This run uses the ASAP7 PDK with modified .lib files. The gates' delay, capacitance and power values were changed, so the results differ from those of the original ASAP7. The other PDK files (.lef, .gds, wire RC) are unchanged.

$ cat src/rtl/lgu_pkg.sv
// Shared types and the bitwise evaluation function for the multi-input logic gate unit.
package lgu_pkg;

   localparam int STAT_W = 32;
   localparam int MAX_W  = 64;
   localparam int MAX_N  = 8;

   typedef enum logic [2:0] {
      OP_AND  = 3'd0,
      OP_OR   = 3'd1,
      OP_NAND = 3'd2,
      OP_NOR  = 3'd3,
      OP_XOR  = 3'd4,
      OP_XNOR = 3'd5,
      OP_NOT  = 3'd6,
      OP_ILL  = 3'd7
   } op_e;

   // Operands are laid out on a fixed MAX_W pitch so one function serves every WIDTH/N_IN.
   // Only the first n_in slots take part; OP_NOT uses slot 0 alone.
   function automatic logic [MAX_W-1:0] lgu_eval(
      input op_e                      op,
      input logic [MAX_N*MAX_W-1:0]   operands,
      input int                       n_in
   );
      logic [MAX_W-1:0] r_and;
      logic [MAX_W-1:0] r_or;
      logic [MAX_W-1:0] r_xor;
      logic [MAX_W-1:0] res;
      r_and = '1;
      r_or  = '0;
      r_xor = '0;
      for (int k = 0; k < MAX_N; k++) begin
         if (k < n_in) begin
            r_and = r_and & operands[k*MAX_W +: MAX_W];
            r_or  = r_or  | operands[k*MAX_W +: MAX_W];
            r_xor = r_xor ^ operands[k*MAX_W +: MAX_W];
         end
      end
      case (op)
         OP_AND:  res = r_and;
         OP_OR:   res = r_or;
         OP_NAND: res = ~r_and;
         OP_NOR:  res = ~r_or;
         OP_XOR:  res = r_xor;
         OP_XNOR: res = ~r_xor;
         OP_NOT:  res = ~operands[MAX_W-1:0];
         default: res = '0;
      endcase
      return res;
   endfunction

endpackage

$ cat src/rtl/lgu_pipe_stage.sv
// One elastic valid/ready register slice; payload only loads on an accepted beat.
module lgu_pipe_stage #(
   parameter int DW = 8
) (
   input  logic          clk,
   input  logic          rst_n,
   input  logic          in_valid,
   output logic          in_ready,
   input  logic [DW-1:0] in_data,
   output logic          out_valid,
   input  logic          out_ready,
   output logic [DW-1:0] out_data
);

   assign in_ready = !out_valid || out_ready;

   always_ff @(posedge clk or negedge rst_n) begin
      if (!rst_n) begin
         out_valid <= 1'b0;
         out_data  <= '0;
      end else if (in_ready) begin
         out_valid <= in_valid;
         if (in_valid) begin
            out_data <= in_data;
         end
      end
   end

endmodule

$ cat src/rtl/logic_gate_unit.sv
// Two-stage pipelined N-input bitwise gate with runtime op select.
// Optional LGU_STATS_EN adds a saturating output-handshake counter on stat_ops.
module logic_gate_unit
   import lgu_pkg::*;
#(
   parameter int WIDTH = 8,
   parameter int N_IN  = 2
) (
   input  logic                  clk,
   input  logic                  rst_n,
   input  logic                  in_valid,
   output logic                  in_ready,
   input  logic [2:0]            in_op,
   input  logic [N_IN*WIDTH-1:0] in_data,
   output logic                  out_valid,
   input  logic                  out_ready,
   output logic [WIDTH-1:0]      out_data,
   output logic                  out_err
`ifdef LGU_STATS_EN
   ,
   output logic [STAT_W-1:0]     stat_ops
`endif
);

   localparam int S1_W = 3 + N_IN*WIDTH;
   localparam int S2_W = 1 + WIDTH;

   logic                   s1_valid;
   logic [S1_W-1:0]        s1_data;
   logic                   s2_ready;
   logic [S2_W-1:0]        s2_in_data;
   logic [S2_W-1:0]        s2_data;
   logic [MAX_N*MAX_W-1:0] ops_pad;
   logic [MAX_W-1:0]       res_full;
   logic [MAX_W:0]         unused_res;
   op_e                    s1_op;

   lgu_pipe_stage #(.DW(S1_W)) u_stage1 (
      .clk       (clk),
      .rst_n     (rst_n),
      .in_valid  (in_valid),
      .in_ready  (in_ready),
      .in_data   ({in_op, in_data}),
      .out_valid (s1_valid),
      .out_ready (s2_ready),
      .out_data  (s1_data)
   );

   assign s1_op = op_e'(s1_data[S1_W-1 -: 3]);

   // Re-pitch operands from WIDTH to the package's fixed MAX_W spacing.
   always_comb begin
      ops_pad = '0;
      for (int k = 0; k < N_IN; k++) begin
         ops_pad[k*MAX_W +: MAX_W] = MAX_W'(s1_data[k*WIDTH +: WIDTH]);
      end
   end

   assign res_full   = lgu_eval(s1_op, ops_pad, N_IN);
   assign unused_res = {1'b0, res_full};
   assign s2_in_data = {(s1_op == OP_ILL), res_full[WIDTH-1:0]};

   lgu_pipe_stage #(.DW(S2_W)) u_stage2 (
      .clk       (clk),
      .rst_n     (rst_n),
      .in_valid  (s1_valid),
      .in_ready  (s2_ready),
      .in_data   (s2_in_data),
      .out_valid (out_valid),
      .out_ready (out_ready),
      .out_data  (s2_data)
   );

   assign out_err  = s2_data[WIDTH];
   assign out_data = s2_data[WIDTH-1:0];

`ifdef LGU_STATS_EN
   logic [STAT_W-1:0] stat_cnt;

   always_ff @(posedge clk or negedge rst_n) begin
      if (!rst_n) begin
         stat_cnt <= '0;
      end else if (out_valid && out_ready && (stat_cnt != '1)) begin
         stat_cnt <= stat_cnt + 1'b1;
      end
   end

   assign stat_ops = stat_cnt;
`endif

endmodule

$ cat config.mk
export PLATFORM = asap7
export DESIGN_NAME = logic_gate_unit
export DESIGN_NICKNAME = d
export VERILOG_FILES = /design/src/rtl/lgu_pkg.sv /design/src/rtl/lgu_pipe_stage.sv /design/src/rtl/logic_gate_unit.sv
export SDC_FILE = /design/constraint.sdc
export NUM_CORES = 1
export LEC_CHECK = 0
export ABC_AREA = 0
export BC_NLDM_LIB_FILES = /design/modified/asap7sc7p5t_AO_RVT_FF_nldm_211120.lib /design/modified/asap7sc7p5t_INVBUF_RVT_FF_nldm_220122.lib /design/modified/asap7sc7p5t_OA_RVT_FF_nldm_211120.lib /design/modified/asap7sc7p5t_SIMPLE_RVT_FF_nldm_211120.lib /design/modified/asap7sc7p5t_SEQ_RVT_FF_nldm_220123.lib
export BUFFER_PORTS_ARGS = -buffer_cell BUFx2_ASAP7_75t_R
export CORE_MARGIN = 1.2
export CORE_UTILIZATION = 41
export CORNER = BC
export DETAILED_ROUTE_END_ITERATION = 10
export PLACE_DENSITY = 0.72
export REMOVE_ABC_BUFFERS = 1
export SYNTH_ARGS = -nofsm -noshare
export SYNTH_HDL_FRONTEND = slang
export SYNTH_HIERARCHICAL = 1
export SYNTH_MINIMUM_KEEP_SIZE = 0
export SYNTH_SLANG_ARGS = --single-unit
$ cat constraint.sdc
# times in ps, capacitances in fF
create_clock -name clk -period 210 [get_ports clk]
set_input_delay 31.5 -clock clk [delete_from_list [all_inputs] [get_ports clk]]
set_output_delay 31.5 -clock clk [all_outputs]
set_load 2 [all_outputs]
$ cat asap7_excerpts/config.mk
# Some lines of asap7/config.mk
# The design's config.mk overrides what is set with ?=.
export DONT_USE_CELLS          = *x1p*_ASAP7* *xp*_ASAP7*
export DONT_USE_CELLS          += SDF* ICG*
export IO_PLACER_H             ?= M4
export IO_PLACER_V             ?= M5
export MIN_ROUTING_LAYER       ?= M2
export MIN_CLK_ROUTING_LAYER   ?= M4
export MAX_ROUTING_LAYER       ?= M7
$ cat asap7_excerpts/tech.lef
# Some lines of asap7/lef/asap7_tech_1x_201209.lef
LAYER M2
  TYPE ROUTING ;
  DIRECTION HORIZONTAL ;
  WIDTH 0.018 ;
  PITCH 0.045 0.036 ;
END M2
LAYER M3
  TYPE ROUTING ;
  DIRECTION VERTICAL ;
  PITCH 0.036 ;
  WIDTH 0.018 ;
END M3
LAYER M4
  TYPE ROUTING ;
  DIRECTION HORIZONTAL ;
  PITCH 0.048 ;
  WIDTH 0.024 ;
END M4
LAYER M5
  TYPE ROUTING ;
  DIRECTION VERTICAL ;
  PITCH 0.048 ;
  WIDTH 0.024 ;
END M5
LAYER M6
  TYPE ROUTING ;
  DIRECTION HORIZONTAL ;
  PITCH 0.064 ;
  WIDTH 0.032 ;
END M6
LAYER M7
  TYPE ROUTING ;
  DIRECTION VERTICAL ;
  PITCH 0.064 ;
  WIDTH 0.032 ;
  TYPE ROUTING ;
  DIRECTION VERTICAL ;
END M7
# Some lines of asap7/lef/asap7sc7p5t_28_R_1x_220121a.lef
SITE asap7sc7p5t
  CLASS CORE ;
  SIZE 0.054 BY 0.270 ;
END asap7sc7p5t
$ cat asap7_excerpts/setRC.tcl
# Some lines of asap7/setRC.tcl
# kohm/um and fF/um, for estimates until the routed wires are extracted.
set_layer_rc -layer M2 -resistance 4.62311E-02 -capacitance 1.84542E-01
set_layer_rc -layer M3 -resistance 3.63251E-02 -capacitance 1.53955E-01
set_layer_rc -layer M4 -resistance 2.03083E-02 -capacitance 1.89434E-01
set_layer_rc -layer M5 -resistance 1.93005E-02 -capacitance 1.71593E-01
set_layer_rc -layer M6 -resistance 1.18619E-02 -capacitance 1.76146E-01
set_layer_rc -layer M7 -resistance 1.25311E-02 -capacitance 1.47030E-01
set_wire_rc -signal -resistance 3.23151E-02 -capacitance 1.73323E-01
set_wire_rc -clock -resistance 5.13971E-02 -capacitance 1.44549E-01
$ cat asap7_excerpts/modified/cells.lib
/* modified .lib (not the original values) */
/* Excerpt of the modified library that the flow read. It holds, for a selection of cell families,
   the type with the most instances after synthesis (run 1). It also covers part of the worst setup
   path after layout (run 1). Delay tables are given for some arcs of that path, cut to the rows and
   columns near its slews and loads. The other tables are samples, cut to their first index points.
   All files have the units and conditions of the first. Other cells, attributes and tables are
   omitted. */
/* /design/modified/asap7sc7p5t_AO_RVT_FF_nldm_211120.lib (modified) */
library (asap7sc7p5t_AO_RVT_FF_nldm_211120) {
  delay_model : table_lookup;
  capacitive_load_unit (1,ff);
  leakage_power_unit : "1pW";
  time_unit : "1ps";
  voltage_unit : "1V";
  input_threshold_pct_fall : 50;
  input_threshold_pct_rise : 50;
  nom_voltage : 0.77;
  output_threshold_pct_fall : 50;
  output_threshold_pct_rise : 50;
  slew_lower_threshold_pct_fall : 10;
  slew_lower_threshold_pct_rise : 10;
  slew_upper_threshold_pct_fall : 90;
  slew_upper_threshold_pct_rise : 90;
  lu_table_template (delay_template_7x7_x1) {
    variable_1 : input_net_transition;
    variable_2 : total_output_net_capacitance;
  }
  power_lut_template (power_template_7x7_x1) {
    variable_1 : input_transition_time;
    variable_2 : total_output_net_capacitance;
  }
  cell (AO21x2_ASAP7_75t_R) {
    area : 0.10206;
    leakage_power () {
      value : 58.962;
    }
    pin (Y) {
      direction : output;
      function : "(A1 * A2) + (B)";
      timing () {
        related_pin : "A1";
        timing_sense : positive_unate;
        timing_type : combinational;
        cell_rise (delay_template_7x7_x1) {
          index_1 ("5, 10");
          index_2 ("1.44, 2.88, 5.76");
          values ( \
            "11.8348, 13.8344, 17.2794", \
            "12.5668, 14.5659, 18.0065" \
          );
        }
      }
      internal_power () {
        related_pin : "B";
        when : "(!A1 * !A2)";
        rise_power (power_template_7x7_x1) {
          index_1 ("5, 10, 20");
          index_2 ("1.44, 2.88, 5.76");
          values ( \
            "0.180085, 0.189101, 0.198611", \
            "0.170962, 0.177892, 0.188707", \
            "0.172402, 0.174721, 0.186067" \
          );
        }
      }
    }
    pin (A1) {
      direction : input;
      capacitance : 0.700188;
    }
    pin (A2) {
      direction : input;
      capacitance : 0.718181;
    }
    pin (B) {
      direction : input;
      capacitance : 0.718466;
    }
  }
}
/* /design/modified/asap7sc7p5t_INVBUF_RVT_FF_nldm_220122.lib (modified) */
library (asap7sc7p5t_INVBUF_RVT_FF_nldm_211120) {
  lu_table_template (delay_template_7x7_x1) {
    variable_1 : input_net_transition;
    variable_2 : total_output_net_capacitance;
  }
  cell (BUFx2_ASAP7_75t_R) {
    area : 0.0729;
    leakage_power () {
      value : 63.4944;
    }
    pin (Y) {
      direction : output;
      function : "A";
      timing () {
        related_pin : "A";
        timing_sense : positive_unate;
        timing_type : combinational;
        cell_fall (delay_template_7x7_x1) {
          index_1 ("5, 10");
          index_2 ("1.44, 2.88");
          values ( \
            "10.7161, 12.4844", \
            "12.0264, 13.7961" \
          );
        }
      }
    }
    pin (A) {
      direction : input;
      capacitance : 0.802088;
    }
  }
  cell (BUFx3_ASAP7_75t_R) {
    area : 0.08748;
    pin (Y) {
      direction : output;
      function : "A";
      timing () {
        related_pin : "A";
        timing_sense : positive_unate;
        timing_type : combinational;
        cell_fall (delay_template_7x7_x1) {
          index_1 ("20, 40, 80");
          index_2 ("11.52, 23.04, 46.08");
          values ( \
            "20.8067, 28.0728, 42.3816", \
            "24.7486, 32.0491, 46.3654", \
            "30.2538, 37.6105, 51.9597" \
          );
        }
      }
    }
    pin (A) {
      direction : input;
      capacitance : 0.963983;
    }
  }
  cell (INVx1_ASAP7_75t_R) {
    area : 0.04374;
    leakage_power () {
      value : 21.8529;
    }
    pin (Y) {
      direction : output;
      function : "!A";
      timing () {
        related_pin : "A";
        timing_sense : negative_unate;
        timing_type : combinational;
        cell_rise (delay_template_7x7_x1) {
          index_1 ("5, 10");
          index_2 ("0.72, 1.44, 2.88");
          values ( \
            "5.25102, 7.24765, 11.1574", \
            "6.74533, 8.94786, 12.84" \
          );
        }
      }
    }
    pin (A) {
      direction : input;
      capacitance : 0.635856;
    }
  }
}
/* /design/modified/asap7sc7p5t_OA_RVT_FF_nldm_211120.lib (modified) */
library (asap7sc7p5t_OA_RVT_FF_nldm_211120) {
  lu_table_template (delay_template_7x7_x1) {
    variable_1 : input_net_transition;
    variable_2 : total_output_net_capacitance;
  }
  power_lut_template (power_template_7x7_x1) {
    variable_1 : input_transition_time;
    variable_2 : total_output_net_capacitance;
  }
  cell (OA211x2_ASAP7_75t_R) {
    area : 0.11664;
    leakage_power () {
      value : 43.948;
    }
    pin (Y) {
      direction : output;
      function : "(A1 * B * C) + (A2 * B * C)";
      timing () {
        related_pin : "A1";
        timing_sense : positive_unate;
        timing_type : combinational;
        cell_rise (delay_template_7x7_x1) {
          index_1 ("5, 10");
          index_2 ("1.44, 2.88");
          values ( \
            "18.0039, 20.6865", \
            "19.3242, 21.9178" \
          );
        }
      }
      internal_power () {
        related_pin : "C";
        when : "(!A1 * A2 * B)";
        rise_power (power_template_7x7_x1) {
          index_1 ("5, 10, 20");
          index_2 ("1.44, 2.88, 5.76");
          values ( \
            "0.20559, 0.210965, 0.219237", \
            "0.203684, 0.208876, 0.21722", \
            "0.201317, 0.205704, 0.208263" \
          );
        }
      }
    }
    pin (A1) {
      direction : input;
      capacitance : 0.568224;
    }
    pin (A2) {
      direction : input;
      capacitance : 0.59894;
    }
    pin (B) {
      direction : input;
      capacitance : 0.458868;
    }
    pin (C) {
      direction : input;
      capacitance : 0.469624;
    }
  }
}
/* /design/modified/asap7sc7p5t_SIMPLE_RVT_FF_nldm_211120.lib (modified) */
library (asap7sc7p5t_SIMPLE_RVT_FF_nldm_250407) {
  lu_table_template (delay_template_7x7) {
    variable_1 : input_net_transition;
    variable_2 : total_output_net_capacitance;
  }
  cell (AND3x1_ASAP7_75t_R) {
    area : 0.08748;
    cell_leakage_power : 29.6619;
    leakage_power () {
      value : 29.6619;
    }
    pin (Y) {
      direction : output;
      function : "(A * B * C)";
      timing () {
        related_pin : "A";
        timing_sense : positive_unate;
        timing_type : combinational;
        cell_rise (delay_template_7x7) {
          index_1 ("5, 10");
          index_2 ("0.72, 1.44");
          values ( \
            "11.2241, 13.0483", \
            "12.1189, 13.9329" \
          );
        }
      }
    }
    pin (A) {
      direction : input;
      capacitance : 0.640256;
    }
    pin (B) {
      direction : input;
      capacitance : 0.600198;
    }
    pin (C) {
      direction : input;
      capacitance : 0.632509;
    }
  }
  cell (NAND2x1_ASAP7_75t_R) {
    area : 0.08748;
    cell_leakage_power : 26.2882;
    leakage_power () {
      value : 26.2882;
    }
    pin (Y) {
      direction : output;
      function : "(!A) + (!B)";
      timing () {
        related_pin : "A";
        timing_sense : negative_unate;
        timing_type : combinational;
        cell_rise (delay_template_7x7) {
          index_1 ("5, 10");
          index_2 ("0.72, 1.44, 2.88");
          values ( \
            "4.73051, 5.95189, 8.32607", \
            "5.73033, 6.959, 9.34935" \
          );
        }
      }
    }
    pin (A) {
      direction : input;
      capacitance : 1.29478;
    }
    pin (B) {
      direction : input;
      capacitance : 1.29666;
    }
  }
  cell (NOR2x1_ASAP7_75t_R) {
    area : 0.08748;
    cell_leakage_power : 26.1476;
    leakage_power () {
      value : 26.1476;
    }
    pin (Y) {
      direction : output;
      function : "(!A * !B)";
      timing () {
        related_pin : "A";
        timing_sense : negative_unate;
        timing_type : combinational;
        cell_rise (delay_template_7x7) {
          index_1 ("5, 10, 20");
          index_2 ("0.72, 1.44, 2.88");
          values ( \
            "4.25595, 5.44087, 7.75843", \
            "5.02041, 6.24315, 8.57231", \
            "6.00528, 7.46313, 10.0512" \
          );
        }
      }
    }
    pin (A) {
      direction : input;
      capacitance : 1.12212;
    }
    pin (B) {
      direction : input;
      capacitance : 1.13732;
    }
  }
  cell (OR2x2_ASAP7_75t_R) {
    area : 0.08748;
    pin (Y) {
      direction : output;
      function : "(A) + (B)";
      timing () {
        related_pin : "A";
        timing_sense : positive_unate;
        timing_type : combinational;
        cell_fall (delay_template_7x7) {
          index_1 ("20, 40, 80");
          index_2 ("2.88, 5.76, 11.52, 23.04");
          values ( \
            "18.2227, 21.5406, 27.4011, 38.4445", \
            "21.0752, 24.4837, 30.4071, 41.4791", \
            "25.2013, 28.7275, 34.7687, 45.9005" \
          );
        }
      }
    }
    pin (A) {
      direction : input;
      capacitance : 0.660237;
    }
    pin (B) {
      direction : input;
      capacitance : 0.657848;
    }
  }
  cell (OR3x1_ASAP7_75t_R) {
    area : 0.08748;
    cell_leakage_power : 54.605;
    leakage_power () {
      value : 54.605;
    }
    pin (Y) {
      direction : output;
      function : "(A) + (B) + (C)";
    }
    pin (A) {
      direction : input;
      capacitance : 0.751749;
    }
    pin (B) {
      direction : input;
      capacitance : 0.705165;
    }
    pin (C) {
      direction : input;
      capacitance : 0.743208;
    }
  }
  cell (TIEHIx1_ASAP7_75t_R) {
    area : 0.04374;
    cell_leakage_power : 0.311345;
    leakage_power () {
      value : 0.311345;
    }
    pin (H) {
      direction : output;
      function : "1";
    }
  }
}
/* /design/modified/asap7sc7p5t_SEQ_RVT_FF_nldm_220123.lib (modified) */
library (asap7sc7p5t_SEQ_RVT_FF_nldm_220123) {
  lu_table_template (delay_template_7x7) {
    variable_1 : input_net_transition;
    variable_2 : total_output_net_capacitance;
  }
  power_lut_template (passive_power_template_7x1) {
    variable_1 : input_transition_time;
  }
  cell (DFFASRHQNx1_ASAP7_75t_R) {
    area : 0.37908;
    leakage_power () {
      value : 83.8952;
    }
    pin (QN) {
      direction : output;
      function : "IQN";
      timing () {
        related_pin : "CLK";
        timing_sense : non_unate;
        timing_type : rising_edge;
        cell_fall (delay_template_7x7) {
          index_1 ("5, 10, 20");
          index_2 ("1.44, 2.88");
          values ( \
            "40.8451, 47.2242", \
            "42.3977, 48.7774", \
            "45.2216, 51.6101" \
          );
        }
      }
    }
    pin (CLK) {
      direction : input;
      capacitance : 0.588688;
      internal_power () {
        when : "(!D * !RESETN * !SETN * !QN)";
        rise_power (passive_power_template_7x1) {
          index_1 ("5, 10, 20");
          values ( \
            "0.23415, 0.230762, 0.22748" \
          );
        }
      }
    }
    pin (D) {
      direction : input;
      capacitance : 0.729412;
    }
    pin (RESETN) {
      direction : input;
      capacitance : 0.939404;
    }
    pin (SETN) {
      direction : input;
      capacitance : 1.36242;
    }
    ff (IQN,IQNN) {
      clear : "!SETN";
      clocked_on : "CLK";
      next_state : "!D";
      preset : "!RESETN";
    }
  }
}
# results with the modified .lib
---- Use of the excerpt's cells after synthesis (run 1) ----
cells by type
  cell type                      number  total area (um^2)
  INVx1                          32      1.400
  DFFASRHQNx1                    30      11.372
  OA211x2                        28      3.266
  AO21x2                         20      2.041
  NAND2x1                        18      1.575
  AND3x1                         10      0.875
  NOR2x1                         8       0.700
  OR3x1                          8       0.700
  BUFx2                          6       0.437
  BUFx3                          2       0.175
  OR2x2                          2       0.175
  TIEHIx1                        2       0.087
  types not in the excerpt (10)  54      6.196
  all cells                      220     29.000

---- Slew, load and delay along the final worst setup path (run 1) ----
Extracted parasitics: loads include the wires, and delays are computed at the effective capacitance, not at the whole load.
start of the path
  kind .................................... register to output
  clock arrival at the launching flip-flop .. 32.0 ps
arc by arc
  cell type    pins       transitions   input wire delay (ps)  input transition (ps)  fanout  load capacitance (fF)  cell delay (ps)
  DFFASRHQNx1  CLK -> QN  rise -> fall  0.0                    19.9                   2       1.83                   46.9
  OR2x2        A -> Y     fall -> fall  0.2                    21.9                   7       7.62                   22.7
  BUFx3        A -> Y     fall -> fall  2.2                    21.5                   16      12.55                  18.9
  OR2x2        B -> Y     fall -> fall  4.1                    24.9                   2       2.25                   18.8
  BUFx2        A -> Y     fall -> fall  0.1                    8.5                    1       2.17                   12.4
at the end point
  data arrival time ....................... 158.4 ps
  required time ........................... 178.5 ps
  path slack .............................. 20.1 ps

# results with the modified .lib
==> impl_metrics.toml, run 1 <==
[global_route]
sum_of_overflow_across_all_layers_after_global_routing = 0
grt_pass1_vias = 2065
wire_length_of_the_first_global_routing_pass_um = 958
globalRouteTotalUtil = 0.0655
largest_net_degree_at_the_start_of_global_routing = 31

[critical_path]
slowest_delay_ps = 47
worstReg2RegEnd = "u_stage2/out_data[2]"
ff2ff_setup_slack_ps = 32
worstSetupPathDepth = 4
data_required_time_at_the_worst_endpoint_ps = 179
critical_path_peak_fanout = 16
dominant_delay_contributor_by_cell_family_on_the_critical_path = "flip-flops"
start_kind = "flip-flop"
timing.rr.start = "u_stage1/out_valid"
worst_ep_arrival_time_ps = 158
cell_repeated_most_along_the_worst_path = "OR2x2_ASAP7_75t_R"
crit_chain = "OR2x2 -> BUFx3 -> OR2x2 -> BUFx2"
crit_path_end_kind = "primary output"
worstPathBufferInverterCount = 2
timing.critical_path.slowest_stage_cell = "DFFASRHQNx1_ASAP7_75t_R"
timing.setup.critical_path_class = "reg2out"
r2r.worst_path.cells = 4

[synthesis]
synth_cell_types = 22
postSynthAreaPerCell_um2 = 0.132
netlist_area_um2 = 29.0
number_of_flip_flops_and_latches_in_the_synthesized_netlist = 30
netlist_instances = 220
ys.warnings.count = 34
seq_area_frac_synth = 0.392

[cells_and_area]
antenna_cells_inserted = 0
finalNonFillerCells = 342
syn2layout_area_growth_pct = 17.7
final_cell_mix = "BUFx2_ASAP7_75t_R (38), INVx1_ASAP7_75t_R (33), DFFASRHQNx1_ASAP7_75t_R (30), TIEHIx1_ASAP7_75t_R (30), OA211x2_ASAP7_75t_R (28)"
post_route_cells_drive_above_1_share = 0.390
layout_commonest_cell = "BUFx2_ASAP7_75t_R"
layout.nets = 304

[clock_tree]
post_cts_hold_buffer_count = 0
cts_root_buffer = "BUFx2_ASAP7_75t_R"
tritoncts.num_buffers = 5
post_cts.repair.setup_buffers = 0
clk_pin_slew_ps = 20
post_cts_resized = 0
worstSkewPairLatency_ps = 32
cts_tree = "done"
h-tree-depth = 2
cts.path.max_buffers = 2
clock_sinks = 30

[pwr]
p_sw_frac = 0.477
power-per-cell-area_nw_per_um2 = 17400
leakagePower_nw = 8.35
p_comb_frac = 0.519
power.switching_w = 0.000283
vdd.ir_drop.worst_mv = 2.93
p_int_w = 0.000310
power.clock.fraction = 0.190
power_frac_seq = 0.292

[floorplan]
core_um2 = 67.4
die_x_um = 10.8
std_cell_rows = 30
floorplan_die_height_um = 10.8
die_area_um2 = 117
floorplan.initialDensity = 0.431
floorplan.io_pins = 34

[timing]
slew_headroom = 0.717
fin_crit_ps = 190
grt_setup_unrepaired = "no"
timing.fmax_ghz = 5.27
worst_tran_pin_value_ps = 90.5
setup_viol_count_final = 0
finalCritPeriodShare = 0.904
tns_ps = 0
finClkSkew_ps = 2.85
finalHoldViolCount = 0
final_worst_hold_slack_ps = 7.65
maxSlewViolCount = 0

[status]
outcome = "finished, final reports clean"

[placed_design]
place_congestion = 0.554
port_buffers = 33
post-dp-hpwl_um = 413
place_inst = 334

[flow_run]
timing.max_cap.violations = 0

[detailed_routing]
vias_per_cell = 6.47
detail_route.drc_violations = 0
drtIter0Drc = 98
first_pass_iters = 4
antenna_violating_nets_post_route = 0
detail_route.wirelength_um = 592
wire_per_inst_um = 1.73
route.vias.total = 2212

[hold_path]
class_of_the_tightest_hold_or_removal_check = "in2async"
## power by group through the flow
stage | Combinational (W) | Clock (W) | Sequential, W
after floorplan | 0.000242 | 0 | 0.000179
after global placement | 0.000305 | 0 | 0.000176
after detailed placement | 0.000308 | 0 | 0.000177
after CTS | 0.000308 | 0.000115 | 0.000173
after global routing | 0.000325 | 0.000121 | 0.000175
final | 0.000308 | 0.000113 | 0.000173
## layout make-up
cell class	count	area (um2)
Sequential cell	30	11.4
Multi-Input combinational cell	139	14.5
Tap cell	60	1.75
Fill cell	380	33.2
Tie cell	30	1.31
Inverter	35	1.62
Timing Repair Buffer	40	3.08
Clock inverter	3	0.175
Clock buffer	5	0.365
## cell families after synthesis
family,synth area share
buffers and inverters,0.106
and+or+nand+nor,0.180
DFF,0.392
other,0.00302
AOI/OAI and AO/OA,0.319
## Yosys cell counts
library cell | n | area share
AND5x1_ASAP7_75t_R | 8 | 0.032
DFFASRHQNx1_ASAP7_75t_R | 30 | 0.39
INVx5_ASAP7_75t_R | 1 | 0.0035
OAI21x1_ASAP7_75t_R | 10 | 0.040
AO21x2_ASAP7_75t_R | 20 | 0.070
TIEHIx1_ASAP7_75t_R | 2 | 0.0030
BUFx2_ASAP7_75t_R | 6 | 0.015
OR2x4_ASAP7_75t_R | 1 | 0.0040
NAND2x1_ASAP7_75t_R | 18 | 0.054
INVx1_ASAP7_75t_R | 32 | 0.048
OR3x1_ASAP7_75t_R | 8 | 0.024
INVx2_ASAP7_75t_R | 2 | 0.0040
BUFx6f_ASAP7_75t_R | 5 | 0.025
OA211x2_ASAP7_75t_R | 28 | 0.11
BUFx3_ASAP7_75t_R | 2 | 0.0060
AO221x2_ASAP7_75t_R | 8 | 0.044
AO21x1_ASAP7_75t_R | 17 | 0.051
BUFx4f_ASAP7_75t_R | 1 | 0.0040
NOR2x1_ASAP7_75t_R | 8 | 0.024
AND2x4_ASAP7_75t_R | 1 | 0.0050
OR2x2_ASAP7_75t_R | 2 | 0.0060
AND3x1_ASAP7_75t_R | 10 | 0.030
## worst max path at each step
stage                          startpoint                    to
floorplan           u_stage1/out_data[17]  u_stage2/out_data[5]
CTS                    u_stage2/out_valid              in_ready
global route           u_stage2/out_valid              in_ready
finish                 u_stage2/out_valid              in_ready
detailed placement  u_stage1/out_data[17]  u_stage2/out_data[7]
global placement    u_stage1/out_data[17]  u_stage2/out_data[2]
## flip-flops by register name, indices dropped and copies added, names as in the netlist
signal / cells
u_stage1/out_data: 19
u_stage2/out_data: 9
u_stage1/out_valid: 1
u_stage2/out_valid: 1
## routing by layer
layer | vias up | global-route usage | wire length (um)
M7 | - | 0 | 0
M6 | 0 | 0 | 0
M2 | 1219 | 0.150 | 234
M3 | 103 | 0.124 | 279
M1 | 869 | - | -
M5 | 0 | 0.0184 | 19
M4 | 21 | 0.0280 | 59
## metrics by stage
stage                     power, W  instance area (um2)  worst slack (ps)  utilization
after floorplan           0.000421                 28.8              23.7            -
after global placement    0.000481                 33.6              38.8        0.499
after detailed placement  0.000485                 33.6              37.1        0.499
after CTS                 0.000596                 34.1              21.6        0.507
after global routing      0.000621                 34.1              14.8        0.507
final                     0.000594                 34.1              20.1        0.507
(Power assumes the default switching activity.)
==> inputs of run 2 (changes only) <==
- CORE_MARGIN: 1.2 -> 2
- CORE_UTILIZATION: 41 -> 57
- PLACE_DENSITY: 0.72 -> 0.85
# results with the modified .lib
==> impl_metrics.toml, run 2 (synthesized netlist as in run 1, its figures left out) <==
[status]
outcome = "finished, final reports clean"

[cells_and_area]
final-seq-area_um2 = 11.4
layout_commonest_cell = "BUFx2_ASAP7_75t_R"
top_regs = "u_stage1/out_data x19, u_stage2/out_data x9"
final.fill_count = 278
multi_input_comb_area_um2 = 14.5
syn2layout_area_growth_pct = 15.9
post_route_cells_drive_above_1_share = 0.389
largest-register = "u_stage1/out_data"
largest_register_ff_count = 19
final_cell_mix = "BUFx2_ASAP7_75t_R (38), INVx1_ASAP7_75t_R (32), DFFASRHQNx1_ASAP7_75t_R (30), TIEHIx1_ASAP7_75t_R (30), OA211x2_ASAP7_75t_R (28)"
finalNonFillerCells = 330
layout.nets = 302
antenna_cells_inserted = 0

[pwr]
vdd.ir_drop.worst_mv = 3.10
leakagePower_nw = 8.19
power-per-cell-area_nw_per_um2 = 17500
totalPowerFinal_w = 0.000590

[detailed_routing]
detail_route.wirelength_um = 559
first_pass_iters = 4
wire_per_inst_um = 1.69
wl_m4_um = 64
wl_m2_um = 208
antenna_violating_nets_post_route = 0
routed-wl-m3_um = 261
detail_route.drc_violations = 0
vias_per_cell = 6.68
route.vias.total = 2205
drtIter0Drc = 64

[clock_tree]
cts_root_buffer = "BUFx2_ASAP7_75t_R"
post_cts_resized = 0
h-tree-depth = 2
post_cts_hold_buffer_count = 0
tritoncts.num_buffers = 5
cts_tree = "done"
clock_sinks = 30
cts.path.max_buffers = 2
clk_pin_slew_ps = 21
post_cts.repair.setup_buffers = 0
worstSkewPairLatency_ps = 31

[critical_path]
data_required_time_at_the_worst_endpoint_ps = 179
crit_path_end_kind = "primary output"
start_kind = "flip-flop"
critical_path_peak_fanout = 22
timing.setup.critical_path_class = "reg2out"
worst_ep_arrival_time_ps = 152

[timing]
finalCritPeriodShare = 0.874
grt_setup_unrepaired = "no"
finalHoldViolCount = 0
maxSlewViolCount = 0
slew_headroom = 0.686
tns_ps = 0
worst_tran_pin_value_ps = 101
final_worst_hold_slack_ps = 8.53
setup_viol_count_final = 0
timing.fmax_ghz = 5.45
fin_crit_ps = 184
finClkSkew_ps = 2.35

[floorplan]
std_cell_rows = 25
floorplan_die_height_um = 11.1
die_x_um = 11.1
floorplan.io_pins = 34
floorplan.initialDensity = 0.607
die_area_um2 = 124
core_um2 = 47.7

[flow_run]
timing.max_cap.violations = 0

[global_route]
largest_net_degree_at_the_start_of_global_routing = 31
sum_of_overflow_across_all_layers_after_global_routing = 0
wire_length_of_the_first_global_routing_pass_um = 930
globalRouteTotalUtil = 0.0568
grt_pass1_vias = 2017

[placed_design]
port_buffers = 33
post-dp-hpwl_um = 405
place_congestion = 0.544
place_inst = 322

[hold_path]
class_of_the_tightest_hold_or_removal_check = "in2async"
## run 2: final cells by class
type	instances	share of cell area
tap	50	0.0434
clock inverter	3	0.00521
timing repair buffer	38	0.0846
tie	30	0.0390
inverter	35	0.0482
multi-input combinational	139	0.430
sequential	30	0.338
clock buffer	5	0.0108
## run 2: where the power goes
group | switching, W | internal (W) | total [W]
Clock | 0.0000868 | 0.0000242 | 0.000111
Combinational | 0.000181 | 0.000124 | 0.000305
Sequential | 0.0000128 | 0.000161 | 0.000174
Total | 0.000281 | 0.000309 | 0.000590
## run 2: worst paths after layout
check                                       from                   end  slack, ps  depth (start not counted)
min in group clk                      in_data[4]  u_stage1/out_data[4]         25                          3
setup reg to reg           u_stage1/out_data[16]  u_stage2/out_data[6]         31                          7
hold / removal                             rst_n  u_stage1/out_data[4]          9                          1
setup / recovery              u_stage2/out_valid              in_ready         26                          3
max in group asynchronous                  rst_n  u_stage2/out_data[6]        181                          1
hold reg to reg             u_stage2/out_data[6]  u_stage2/out_data[6]         47                          2
## run 2: worst max-delay path, cell delays in order, from the launching register on
cell and delay, ps:
DFFASRHQNx1_ASAP7_75t_R 46, OR2x2_ASAP7_75t_R 29, OR2x2_ASAP7_75t_R 23, BUFx2_ASAP7_75t_R 13
## run 2: stage by stage
step	setup WS, ps	area, um2	utilization
2_1_floorplan	23.7	28.8	-
6_report	26.4	33.6	0.704
5_1_grt	21.7	33.6	0.704
3_5_place_dp	33.7	33.1	0.693
3_3_place_gp	34.8	33.1	0.693
4_1_cts	30.5	33.6	0.704
## run 2: layer usage
metal	vias up	GRT usage	part of all wire
M1	865	-	-
M2	1188	0.129	0.37
M3	133	0.103	0.47
M4	19	0.0253	0.11
M5	0	0.0213	0.043
M6	0	0	0
M7	-	0	0
==> inputs of run 3 (changes only) <==
- HOLD_SLACK_MARGIN: default -> 10.0
# results with the modified .lib
==> impl_metrics.toml, run 3 (synthesized netlist as in run 1, its figures left out) <==
[status]
outcome = "finished, final reports clean"

[global_route]
grt_pass1_vias = 2031
globalRouteTotalUtil = 0.0571
wire_length_of_the_first_global_routing_pass_um = 933
largest_net_degree_at_the_start_of_global_routing = 31
sum_of_overflow_across_all_layers_after_global_routing = 0

[timing]
fin_crit_ps = 183
setup_slack_ps = 26.6
slew_headroom = 0.686
maxSlewViolCount = 0
finClkSkew_ps = 2.37
worst_tran_pin_value_ps = 100
timing.fmax_ghz = 5.45
grt_setup_unrepaired = "no"
finalCritPeriodShare = 0.873
setup_viol_count_final = 0
finalHoldViolCount = 0
tns_ps = 0

[cells_and_area]
post_route_cells_drive_above_1_share = 0.391
layout.nets = 303
final.fill_count = 279
final_cell_mix = "BUFx2_ASAP7_75t_R (39), INVx1_ASAP7_75t_R (32), DFFASRHQNx1_ASAP7_75t_R (30), TIEHIx1_ASAP7_75t_R (30), OA211x2_ASAP7_75t_R (28)"
syn2layout_area_growth_pct = 16.1
layout_commonest_cell = "BUFx2_ASAP7_75t_R"
largest-register = "u_stage1/out_data"
top_regs = "u_stage1/out_data x19, u_stage2/out_data x9"
antenna_cells_inserted = 0
largest_register_ff_count = 19

[floorplan]
die_area_um2 = 124
floorplan_die_height_um = 11.1
core_um2 = 47.7
die_x_um = 11.1
floorplan.io_pins = 34
floorplan.initialDensity = 0.607
std_cell_rows = 25

[critical_path]
timing.setup.critical_path_class = "reg2out"
worst_ep_arrival_time_ps = 152
timing.critical_path.slowest_stage_cell = "DFFASRHQNx1_ASAP7_75t_R"
crit_chain = "OR2x2 -> OR2x2 -> BUFx2"
slowest_delay_ps = 46
cell_repeated_most_along_the_worst_path = "OR2x2_ASAP7_75t_R"
data_required_time_at_the_worst_endpoint_ps = 179
critical_path_peak_fanout = 22
start_kind = "flip-flop"
crit_path_end_kind = "primary output"

[clock_tree]
worstSkewPairLatency_ps = 31
post_cts.repair.setup_buffers = 0
clock_sinks = 30
h-tree-depth = 2
cts.path.max_buffers = 2
cts_root_buffer = "BUFx2_ASAP7_75t_R"
tritoncts.num_buffers = 5
clk_pin_slew_ps = 20
cts_tree = "done"

[detailed_routing]
detail_route.drc_violations = 0
detail_route.wirelength_um = 563
antenna_violating_nets_post_route = 0
first_pass_iters = 4
route.vias.total = 2201
vias_per_cell = 6.65
wire_per_inst_um = 1.70
drtIter0Drc = 61

[flow_run]
timing.max_cap.violations = 0

[placed_design]
place_congestion = 0.544
post-dp-hpwl_um = 405
dpl_worst_slack_ps = 33.7
port_buffers = 33

[pwr]
p_comb_frac = 0.518
power-per-cell-area_nw_per_um2 = 17500
power_frac_seq = 0.295
p_sw_frac = 0.476
power.clock.fraction = 0.187
leakagePower_nw = 8.23
power.switching_w = 0.000281
p_int_w = 0.000309
vdd.ir_drop.worst_mv = 3.09

[hold_path]
class_of_the_tightest_hold_or_removal_check = "in2async"
-- run 3: changes by cell type in the layout (fill, tap and decap cells not counted), sizes merged --
| cell | previous run | this run |
|---|---|---|
| BUF | 43 | 44 |
-- run 3: per-layer routing --
layer  wire length [um]  part of all wire  GRT usage  vias up
M1                    -                 -          -      867
M2                  211              0.37      0.128     1199
M3                  264              0.47      0.104      115
M4                   63              0.11     0.0253       20
M5                   25             0.044     0.0220        0
M6                    0                 0          0        0
M7                    0                 0          0        -
-- run 3: path summary, 6_finish.rpt --
kind | startpoint | endpoint | slack (ps) | depth (start not counted)
min in group clk | in_data[4] | u_stage1/out_data[4] | 25 | 3
hold reg to reg | u_stage2/out_data[6] | u_stage2/out_data[6] | 47 | 2
max in group asynchronous | rst_n | u_stage2/out_data[6] | 172 | 2
hold / removal | rst_n | u_stage1/out_data[4] | 18 | 2
setup reg to reg | u_stage1/out_data[17] | u_stage2/out_data[5] | 32 | 7
setup / recovery | u_stage2/out_valid | in_ready | 27 | 3
-- run 3: power by group through the flow --
stage / combinational, W / clock [W] / sequential (W)
5_1_grt: 0.000322 / 0.000118 / 0.000176
3_3_place_gp: 0.000302 / 0 / 0.000177
4_1_cts: 0.000306 / 0.000111 / 0.000174
2_1_floorplan: 0.000242 / 0 / 0.000179
6_report: 0.000305 / 0.000110 / 0.000174
3_5_place_dp: 0.000305 / 0 / 0.000178
-- run 3: critical path, delay by kind of cell, from the launching register on --
family	cells	cell delay (ps)
buffers and inverters	1	13
flip-flops	1	46
AND/OR/NAND/NOR	2	52
-- run 3: metrics by stage --
stage               instance area, um2  utilization  total power (W)  std cells  hold WS (ps)
finish                            33.7        0.705         0.000590        331          17.9
global route                      33.7        0.705         0.000616        331          17.7
CTS                               33.7        0.705         0.000592        331          18.5
detailed placement                33.1        0.693         0.000483        322          45.4
global placement                  33.1        0.693         0.000479        322          44.7
floorplan                         28.8            -         0.000421        234          14.4
-- run 3: final cells by class --
| class | instances | area (um2) | share of cell area |
|---|---|---|---|
| tie cells | 30 | 1.31 | 0.0390 |
| clock buffers | 5 | 0.365 | 0.0108 |
| well taps | 50 | 1.46 | 0.0433 |
| clock inverters | 3 | 0.175 | 0.00519 |
| flip-flops and latches | 30 | 11.4 | 0.338 |
| inverters | 35 | 1.62 | 0.0481 |
| repair buffers | 39 | 2.92 | 0.0866 |
| multi-input cells | 139 | 14.5 | 0.429 |
-- run 3: timing repair --
action,4_1_cts,5_1_grt
hold endpoints to repair,3,0
resized for setup,0,0
hold buffers,1,0
endpoints found under the setup margin,0,0
